`src/rtl/pal_cfg_streamer.sv`:
```
// pal_cfg_streamer: serialise config bytes MSB-first onto the PAL cfg_clk/cfg_bit/cfg_en pins
//   clk, rst            : clock, synchronous active-high reset
//   start, abort        : begin a load (IDLE only) / return to IDLE immediately
//   s_data/s_valid/s_ready : config byte stream
//   busy, done          : load in progress / 1-cycle completion pulse
//   cfg_clk, cfg_bit, cfg_en : PAL serial config pins
module pal_cfg_streamer #(
  parameter int CFG_BITS = 242,
  parameter int CLK_DIV  = 4
) (
  input  logic       clk,
  input  logic       rst,
  input  logic       start,
  input  logic       abort,
  input  logic [7:0] s_data,
  input  logic       s_valid,
  output logic       s_ready,
  output logic       busy,
  output logic       done,
  output logic       cfg_clk,
  output logic       cfg_bit,
  output logic       cfg_en
);
  localparam int BYTES = (CFG_BITS + 7) / 8;
  localparam int BW = $clog2(CFG_BITS + 1);
  localparam int DW = $clog2(CLK_DIV + 1);
  localparam int OW = $clog2(BYTES + 1);
  typedef enum logic [1:0] {IDLE, LOAD, SHIFT, APPLY} state_t;
  state_t state, state_n;
  logic [DW-1:0] dcnt, dcnt_n;
  logic [BW-1:0] bcnt, bcnt_n;
  logic [OW-1:0] owed, owed_n;
  logic [6:0] sh, sh_n;
  logic [7:0] hold, hold_n, nb;
  logic hi, hi_n, hold_v, hold_v_n, stall, stall_n, bit_n, en_n, done_n;
  logic hs, nb_v, ph_end, last, byte_end;
  assign s_ready = (state == LOAD || state == SHIFT) && !hold_v && owed != '0;
  assign busy = state != IDLE;
  assign cfg_clk = hi;
  assign hs = s_valid & s_ready;
  // next byte may come straight off the stream when the holding reg is empty
  assign nb_v = hold_v | hs;
  assign nb = hold_v ? hold : s_data;
  assign ph_end = int'(dcnt) == CLK_DIV - 1;
  assign last = int'(bcnt) == CFG_BITS - 1;
  assign byte_end = int'(bcnt) % 8 == 7;
  always_comb begin
    state_n = state;
    dcnt_n = dcnt;
    hi_n = hi;
    bcnt_n = bcnt;
    owed_n = hs ? owed - 1'b1 : owed;
    sh_n = sh;
    hold_n = hold;
    hold_v_n = hold_v;
    stall_n = stall;
    bit_n = cfg_bit;
    en_n = cfg_en;
    done_n = 1'b0;
    case (state)
      IDLE: if (start) begin
        state_n = LOAD;
        en_n = 1'b0;
        owed_n = OW'(BYTES);
        bcnt_n = '0;
        dcnt_n = '0;
        hi_n = 1'b0;
      end
      LOAD: if (hs) begin
        state_n = SHIFT;
        sh_n = s_data[6:0];
        bit_n = s_data[7];
      end
      SHIFT: begin
        if (hs) begin
          hold_n = s_data;
          hold_v_n = 1'b1;
        end
        if (stall) begin
          if (nb_v) begin
            sh_n = nb[6:0];
            bit_n = nb[7];
            hold_v_n = 1'b0;
            stall_n = 1'b0;
          end
        end else if (!ph_end) dcnt_n = dcnt + 1'b1;
        else begin
          dcnt_n = '0;
          hi_n = !hi;
          if (hi) begin
            bcnt_n = bcnt + 1'b1;
            if (last) begin
              state_n = APPLY;
              bit_n = 1'b0;
              en_n = 1'b1;
            end else if (!byte_end) begin
              sh_n = {sh[5:0], 1'b0};
              bit_n = sh[6];
            end else if (nb_v) begin
              sh_n = nb[6:0];
              bit_n = nb[7];
              hold_v_n = 1'b0;
            end else stall_n = 1'b1;
          end
        end
      end
      default: if (!ph_end) dcnt_n = dcnt + 1'b1;
      else begin
        dcnt_n = '0;
        hi_n = !hi;
        if (hi) begin
          state_n = IDLE;
          done_n = 1'b1;
        end
      end
    endcase
    if (abort) begin
      state_n = IDLE;
      dcnt_n = '0;
      hi_n = 1'b0;
      owed_n = '0;
      sh_n = '0;
      hold_n = '0;
      hold_v_n = 1'b0;
      stall_n = 1'b0;
      bit_n = 1'b0;
      en_n = 1'b0;
      done_n = 1'b0;
    end
  end
  always_ff @(posedge clk) begin
    if (rst) begin
      state <= IDLE;
      dcnt <= '0;
      hi <= 1'b0;
      bcnt <= '0;
      owed <= '0;
      sh <= '0;
      hold <= '0;
      hold_v <= 1'b0;
      stall <= 1'b0;
      cfg_bit <= 1'b0;
      cfg_en <= 1'b0;
      done <= 1'b0;
    end else begin
      state <= state_n;
      dcnt <= dcnt_n;
      hi <= hi_n;
      bcnt <= bcnt_n;
      owed <= owed_n;
      sh <= sh_n;
      hold <= hold_n;
      hold_v <= hold_v_n;
      stall <= stall_n;
      cfg_bit <= bit_n;
      cfg_en <= en_n;
      done <= done_n;
    end
  end
endmodule

```
`config.mk`:
```
export PLATFORM = ihp-sg13g2
export DESIGN_NAME = pal_cfg_streamer
export DESIGN_NICKNAME = d
export VERILOG_FILES = /design/src/rtl/pal_cfg_streamer.sv
export SDC_FILE = /design/constraint.sdc
export NUM_CORES = 1
export LEC_CHECK = 0
export ABC_AREA = 1
export ABC_CLOCK_PERIOD_IN_PS = 1200
export BUFFER_PORTS_ARGS = -buffer_cell sg13g2_buf_2
export CORE_MARGIN = 18
export CORE_UTILIZATION = 40
export DETAILED_ROUTE_END_ITERATION = 8
export PLACE_DENSITY = 0.59
export SYNTH_ARGS = -nofsm -noshare
export SYNTH_HDL_FRONTEND = slang
export SYNTH_SLANG_ARGS = --single-unit
```
`constraint.sdc`:
```
create_clock -name clk -period 1.2 [get_ports clk]
set_input_delay 0.18 -clock clk [delete_from_list [all_inputs] [get_ports clk]]
set_output_delay 0.18 -clock clk [all_outputs]
set_load 0.02 [all_outputs]
```
## Yosys cells after proc, flatten, opt, wreduce, memory -nomap -nowiden

Cells that the tools add are included.

- Word-level logic and storage cells: 115
- Flip-flop bits (word level): 39
- Output and inout bits: 6
- Bits of input ports: 13

- Add/sub/neg operators: 3
- Equality and inequality tests: 14
- Bitwise gates (word level): 4
- Reduce and logical (&&, ||, !) cells: 21
- Muxes and demuxes: 61

Operators with widths:

| operator | count |
|---|---|
| $mux 7 | 7 |
| $mux 8 | 5 |
| $mux 1 | 28 |
| $mux 2 | 8 |
| $pmux 8 s2 | 1 |
| $mux 5 | 3 |
| $pmux 7 s2 | 1 |
| $ne 2x2->1 const B | 6 |
| $reduce_and 5->1 | 2 |
| $mux 3 | 3 |
| $ne 3x3->1 const B | 3 |
| $pmux 3 s3 | 1 |
| $add 8x1->8 const B | 1 |
| $eq 8x5->1 const B | 1 |
| $reduce_and 8->1 | 1 |
| $pmux 2 s3 | 1 |
| $reduce_and 6->1 | 1 |
| $reduce_bool 2->1 | 3 |
| $reduce_bool 3->1 | 2 |
| $reduce_or 6->1 | 1 |
| $reduce_bool 5->1 | 1 |
| $sub 5x1->5 const B | 1 |
| $pmux 1 s2 | 2 |
| $reduce_and 4->1 | 1 |
| 16 further kinds | 19 |

## Longest topological paths before layout

Gate-level depths: netlist of the first run.

- Depth in word-level cells: 13
- Gate-level depth with buffers: 12
- Gate-level depth less buffers: 11

## Least setup slack after synthesis of the first run

Ideal clock, no wire load.

- Path kind: reg2reg
- From: register state[1]
- To: register sh[3]
- Arrival: 1,017 ps
- Stages on the path, launching flop included: 12
- Required time: 1,080 ps
- Setup slack: 63 ps
- Buffers on the path: 2
- Library setup time: 120 ps
- Period minus slack after synthesis: 1,137 ps
- Cell sequence: dfrbpq_1 xnor2_1 nor2_2 nand3_1 buf_4 nand2_2 nand3_1 inv_2 buf_8 nand2_2 a21oi_1 nor2_1

- Cells in the longest elaborated chain, start to end: 13
- Elaborated cells on any way between the ends: 20
- Those cells by class: 6 x eq/ne; 7 x mux; 2 x bitwise; 5 x reduce/logical

Ends and longest elaborated chain:

| element | RTL line | RTL |
|---|---|---|
| start: declaration | 29 | `state_t state, state_n;` |
| start signal: assignment | 146 | `state <= state_n;` |
| $eq 2x1->1 / $eq 2x2->1 (equally long branches) | 37, 60 |  |
| $logic_or 1x1->1 | 37 | `assign s_ready = (state == LOAD \|\| state == SHIFT) && !hold_v && owed != '0;` |
| $logic_and 1x1->1 (2 in series) | 37 |  |
| $and 1x1->1 | 40 | `assign hs = s_valid & s_ready;` |
| $or 1x1->1 | 42 | `assign nb_v = hold_v \| hs;` |
| $mux 7 (6 in series) | -- |  |
| $pmux 7 s2 | 60 | `case (state)` |
| end signal: assignment | 151 | `sh <= sh_n;` |
| end: declaration | 33 | `logic [6:0] sh, sh_n;` |

Parallel ways exist; a longest one is shown, timed or not. The select of a mux whose other input is x is not followed.
A chain may end at the register's enable or synchronous reset.

## Worst setup path after layout of the first run

- From: register state[1]
- To: register sh[5]

The elaborated chain is that of the path after synthesis.

==> out/qor.yml, run 1 <==
cts_sinks: 39
hpwl_mm: 5.75
p_total_mw: 2.90
dr_total_vias: 2162
tapCellCount: 0
wl_per_cell_microns: 18.3
powerDensity_nw_per_um2: 538
finalSetupViolCount: 3
fin_util_pct: 54.7
dr_wl_metal4_microns: 190
timing.hold.ws_ps: 123
finish.net_count: 436
wl_metal3_mm: 3.33
synth_area_leader_cell: "dfrbpq_1"
dp.cells: 385
root_buffer: "buf_4"
yosys_warnings: 1
period_share_pct: 101
antenna_found_initial: 0
syn_to_final_growth_pct: 33.2
stdcell_count: 422
min_period_ps: 1210
synth_seq_cells: 39
syn_area_sq_um: 4050
grtUsageTotal_pct: 5.91
slew_headroom_pct: 93.3
synth_cells: 296
place_ws_ps: -67.4
cp_top_family: "simple AND/OR/NAND/NOR gates"
synth_top_area_share_pct: 47.2
dr.pass1.iters: 4
rsz0062_at_grt: "yes"
numCtsBuffers: 9
portBuffers: 18
antenna_cells: 0
vias_per_cell: 5.12
hold_violations: 0
path_cells: "xnor2_1, nor2_2, nand3_1, buf_2, nand2_2, inv_1, o21ai_1, a21oi_1, nor2_1"
slowest_stage: "dfrbpq_2"
cp_num_buf_inv: 2
vdd_drop_max_uv: 5060
hp-class: "in2reg"
fanout_violations: 0
p_leak_nw: 303
grt-ovfl-total: 0
drive_gt1_share_pct: 24.6
crit_arrival_ps: 1310
die_y_microns: 137
drv_cap: 0
coreArea_sq_um: 9860
wl_mm: 7.74
grt_pass1_vias: 2288
die_w_microns: 137
clk_latency_ps: 220
violations: "setup timing"
floorplan.die_area_sq_um: 18700
finalWeightedCongestion: 0.450
drc: 0
grt_pass1_wl_mm: 12.4
top_layer: "Metal5"
cp-end-kind: "flip-flop"
cpPeakStageDelay_ps: 200
avgSynthCellArea_sq_um: 13.7
worstSetupPathType: "reg2reg"
status: "finished, violations left"
rows: 26
first_iter_violations: 151
r2r_slack_ps: -7
io_pins: 19
htree_levels: 3
crit_fanout: 4
start_kind: "flip-flop"
cts_buffer_depth: 2
ant_nets: 0
synth_cell_types: 28
final_max_slew_viol_count: 0
yosys-top-cells-area: "dfrbpq_1, a21oi_1, nand2_1, nor2_1, o21ai_1"
worst_pin_slew_ps: 167
max_freq_mhz: 829
tritoncts: "built"
ctsHoldBuffers: 0
start_util_pct: 41.1
grt_max_degree: 9
crit_required_ps: 1310
clk_pin_slew_ps: 40
ys_seq_area_share_pct: 47.2
wl_metal2_mm: 4.19
skew_ps: 4.14
layout_setup_ws_ps: -6.58
[path summary, 6_finish.rpt]
path / start / to / depth (start not counted)
hold reg to reg: dcnt[2] / dcnt[2] / 2
setup reg to reg: state[1] / sh[5] / 9
hold / removal: rst / bcnt[7] / 2
setup / recovery: state[1] / sh[5] / 9
[registers in the layout, summed over array words and instances (netlist names)]
name     count
cfg_clk      1
done         1
cfg_en       1
stall        1
owed         5
dcnt         3
state        2
hold_v       1
hold         8
bcnt         8
cfg_bit      1
sh           7
[area by class of cell]
type / count / area, sq um
repair buffers: 85 / 840
clock buffers: 9 / 131
inverters: 44 / 270
tie cells: 39 / 283
multi-input cells: 205 / 1950
flip-flops and latches: 39 / 1910
fillers: 579 / 4460
clock inverters: 1 / 5.44
[metal layers]
metal / vias to the layer above / GRT usage, %
Metal1: 1212 / -
Metal5: - / 0
Metal2: 914 / 14.1
Metal4: 3 / 0
Metal3: 33 / 9.97
[cells by family (layout without fill, tap and decap cells)]
kind of cell / Yosys count / after routing / share of synthesized area, %
compound gates: 75 / 75 / 17.6
xor+xnor: 1 / 1 / 0.358
buf+inv: 51 / 139 / 7.98
flops: 39 / 39 / 47.2
other cells: 1 / 39 / 0.179
simple gates: 129 / 129 / 26.7
[power by group]
| group | internal, mW | switching [mW] | total, mW |
|---|---|---|---|
| Clock | 0.277 | 0.290 | 0.567 |
| Sequential | 1.80 | 0.0166 | 1.82 |
| Combinational | 0.229 | 0.287 | 0.517 |
| Total | 2.31 | 0.594 | 2.90 |
[timing repair]
item	in CTS	in global routing
gates resized for setup	7	57
setup endpoints to repair	18	36
setup buffers	17	13
pin swaps	7	19
gates cloned	0	0
[cells in the final DEF (no fill, tap or decap), drive strengths merged]
cell type and n:
and3 1, a22oi 6, xnor2 1, nand3 7, buf 94, nor2 40
dfrbpq 39, nand4 2, nand3b 1, a21o 1, nand2b 5, nand2 50
nor3 11, nor2b 10, nor4 2, inv 45, o21ai 29, a21oi 36
a221oi 3, tiehi 39
[cells in the mapped netlist]
| library cell | number |
|---|---|
| a21oi_1 | 36 |
| tiehi | 1 |
| nor3_2 | 2 |
| o21ai_1 | 29 |
| inv_2 | 3 |
| nand2b_1 | 5 |
| nor2_1 | 38 |
| buf_1 | 3 |
| nor2b_1 | 9 |
| nand4_1 | 2 |
| nor2b_2 | 1 |
| and3_1 | 1 |
| buf_2 | 2 |
| nand2_1 | 40 |
| xnor2_1 | 1 |
| dfrbpq_1 | 39 |
| a221oi_1 | 3 |
| nor2_2 | 2 |
| nand3b_1 | 1 |
| a21o_1 | 1 |
| buf_8 | 1 |
| nand3_1 | 7 |
| inv_1 | 41 |
| nor4_1 | 2 |
| nand2_2 | 10 |
| buf_4 | 1 |
| a22oi_1 | 6 |
| nor3_1 | 9 |
[metrics by stage]
step	cell area, sq um	TNS, ps
CTS	5030	0
floorplan	4330	0
finish	5400	-17.3
detailed placement	4730	-585
global route	5400	-2200
global placement	4730	-189
Note: power is estimated with default switching activity, not from simulation.
==> run 2, diff against run 1 <==
Settings changed: CELL_PAD_IN_SITES_DETAIL_PLACEMENT from default to 2, CELL_PAD_IN_SITES_GLOBAL_PLACEMENT from default to 2, CORE_UTILIZATION 40 to 34, PLACE_DENSITY 0.59 to 0.76.
==> out/qor.yml, run 2 (same netlist as run 1, synthesis figures left out) <==
grt_pass1_wl_mm: 14.9
layout_setup_ws_ps: -6.08
finalWeightedCongestion: 0.455
ant_nets: 0
dp.cells: 386
clk_latency_ps: 230
most-common-layout-cells: "buf_1, tiehi, inv_1"
p_total_mw: 2.93
top_layer: "Metal4"
stdcell_area_sq_um: 5310
io_pins: 19
max_freq_mhz: 829
cts_sinks: 39
rsz0062_at_grt: "yes"
numCtsBuffers: 9
hp-class: "in2reg"
powerDensity_nw_per_um2: 552
fillCellCount: 799
dr_total_vias: 2194
crit_fanout: 4
fanout_violations: 0
multi_input_area_sq_um: 1950
grt_pass1_vias: 2420
drc: 0
syn_to_final_growth_pct: 31.1
crit_arrival_ps: 1310
skew_ps: 5.78
r2r_slack_ps: -6
largest_registers: "bcnt (8), hold (8), sh (7)"
crit_required_ps: 1310
status: "finished, violations left"
die_y_microns: 145
vias_per_cell: 5.27
finalSetupViolCount: 2
first_iter_violations: 89
placed_area_sq_um: 4790
portBuffers: 18
stdcell_count: 416
ctsHoldBuffers: 0
dr_wl_metal4_microns: 21
antenna_found_initial: 0
wl_metal3_mm: 3.82
rows: 28
root_buffer: "buf_4"
drv_cap: 0
die_w_microns: 145
p_leak_nw: 395
coreArea_sq_um: 11500
drive_gt1_share_pct: 25.2
wl_metal2_mm: 5.76
worst_pin_slew_ps: 209
slew_headroom_pct: 91.7
regArea_sq_um: 1920
grt_max_degree: 9
clk_pin_slew_ps: 50
tritoncts: "built"
hold_violations: 0
period_share_pct: 101
antenna_cells: 0
vdd_drop_max_uv: 8120
cts_buffer_depth: 2
place_ws_ps: -93.9
timing.hold.ws_ps: 106
setup-tns-final_ps: -8.53
worstSetupPathType: "reg2reg"
final_max_slew_viol_count: 0
tapCellCount: 0
finish.net_count: 430
start_util_pct: 35.3
final_common_cell: "buf_1"
htree_levels: 3
fin_util_pct: 46.3
grtUsageTotal_pct: 6.16
cp-end-kind: "flip-flop"
hpwl_mm: 6.97
wl_mm: 9.60
floorplan.die_area_sq_um: 21100
grt-ovfl-total: 0
start_kind: "flip-flop"
min_period_ps: 1210
dr.pass1.iters: 4
wl_per_cell_microns: 23.1
violations: "setup timing"
run 2: cell types whose count changed in the layout (fill, tap and decap cells not counted), moves of 2 or more:
| cell | change |
|---|---|
| nor3_1 | +3 |
| buf_4 | +3 |
| a21oi_1 | -4 |
| buf_1 | -4 |
| dfrbpq_1 | -4 |
| dfrbpq_2 | +4 |
| nand2_1 | +2 |
| inv_4 | -2 |
| inv_2 | +3 |
| buf_2 | -4 |
| nand2_2 | -2 |
| a21oi_2 | +4 |
| nor3_2 | -3 |
run 2: report_power, final:
group | switching, mW | internal, mW | total [mW]
Clock | 0.323 | 0.278 | 0.601
Sequential | 0.0152 | 1.80 | 1.82
Combinational | 0.296 | 0.218 | 0.514
run 2: final timing paths:
kind              startpoint      end  cells after the start
hold reg to reg      dcnt[2]  dcnt[2]                      2
setup / recovery    state[0]    sh[1]                     10
hold / removal           rst  bcnt[7]                      2
setup reg to reg    state[0]    sh[1]                     10
run 2: layer usage:
| metal | up-vias | GRT usage [%] |
|---|---|---|
| Metal1 | 1204 | - |
| Metal4 | 0 | 0 |
| Metal5 | - | 0 |
| Metal3 | 8 | 9.50 |
| Metal2 | 982 | 16.0 |
run 2: repair_timing:
item,4_1_cts,5_1_grt
resized for setup,13,42
pin swaps,6,17
setup buffers,8,13
endpoints found under the setup margin,28,35
run 2: worst max-delay path, cell delays in order, from the launching register on:
cell and delay [ps]:
dfrbpq_2 190, xnor2_1 130, nor2_2 70, nand3_1 80
buf_4 100, nand2_2 40, nand3_1 130, buf_2 130
nor2b_1 60, nand2_1 70, a21oi_1 80
run 2: area by class of cell:
type	instances	share of cell area [%]
clock inverters	1	0.102
flip-flops and latches	39	36.2
clock buffers	9	2.46
inverters	44	4.75
repair buffers	79	14.6
tie cells	39	5.33
multi-input cells	205	36.6
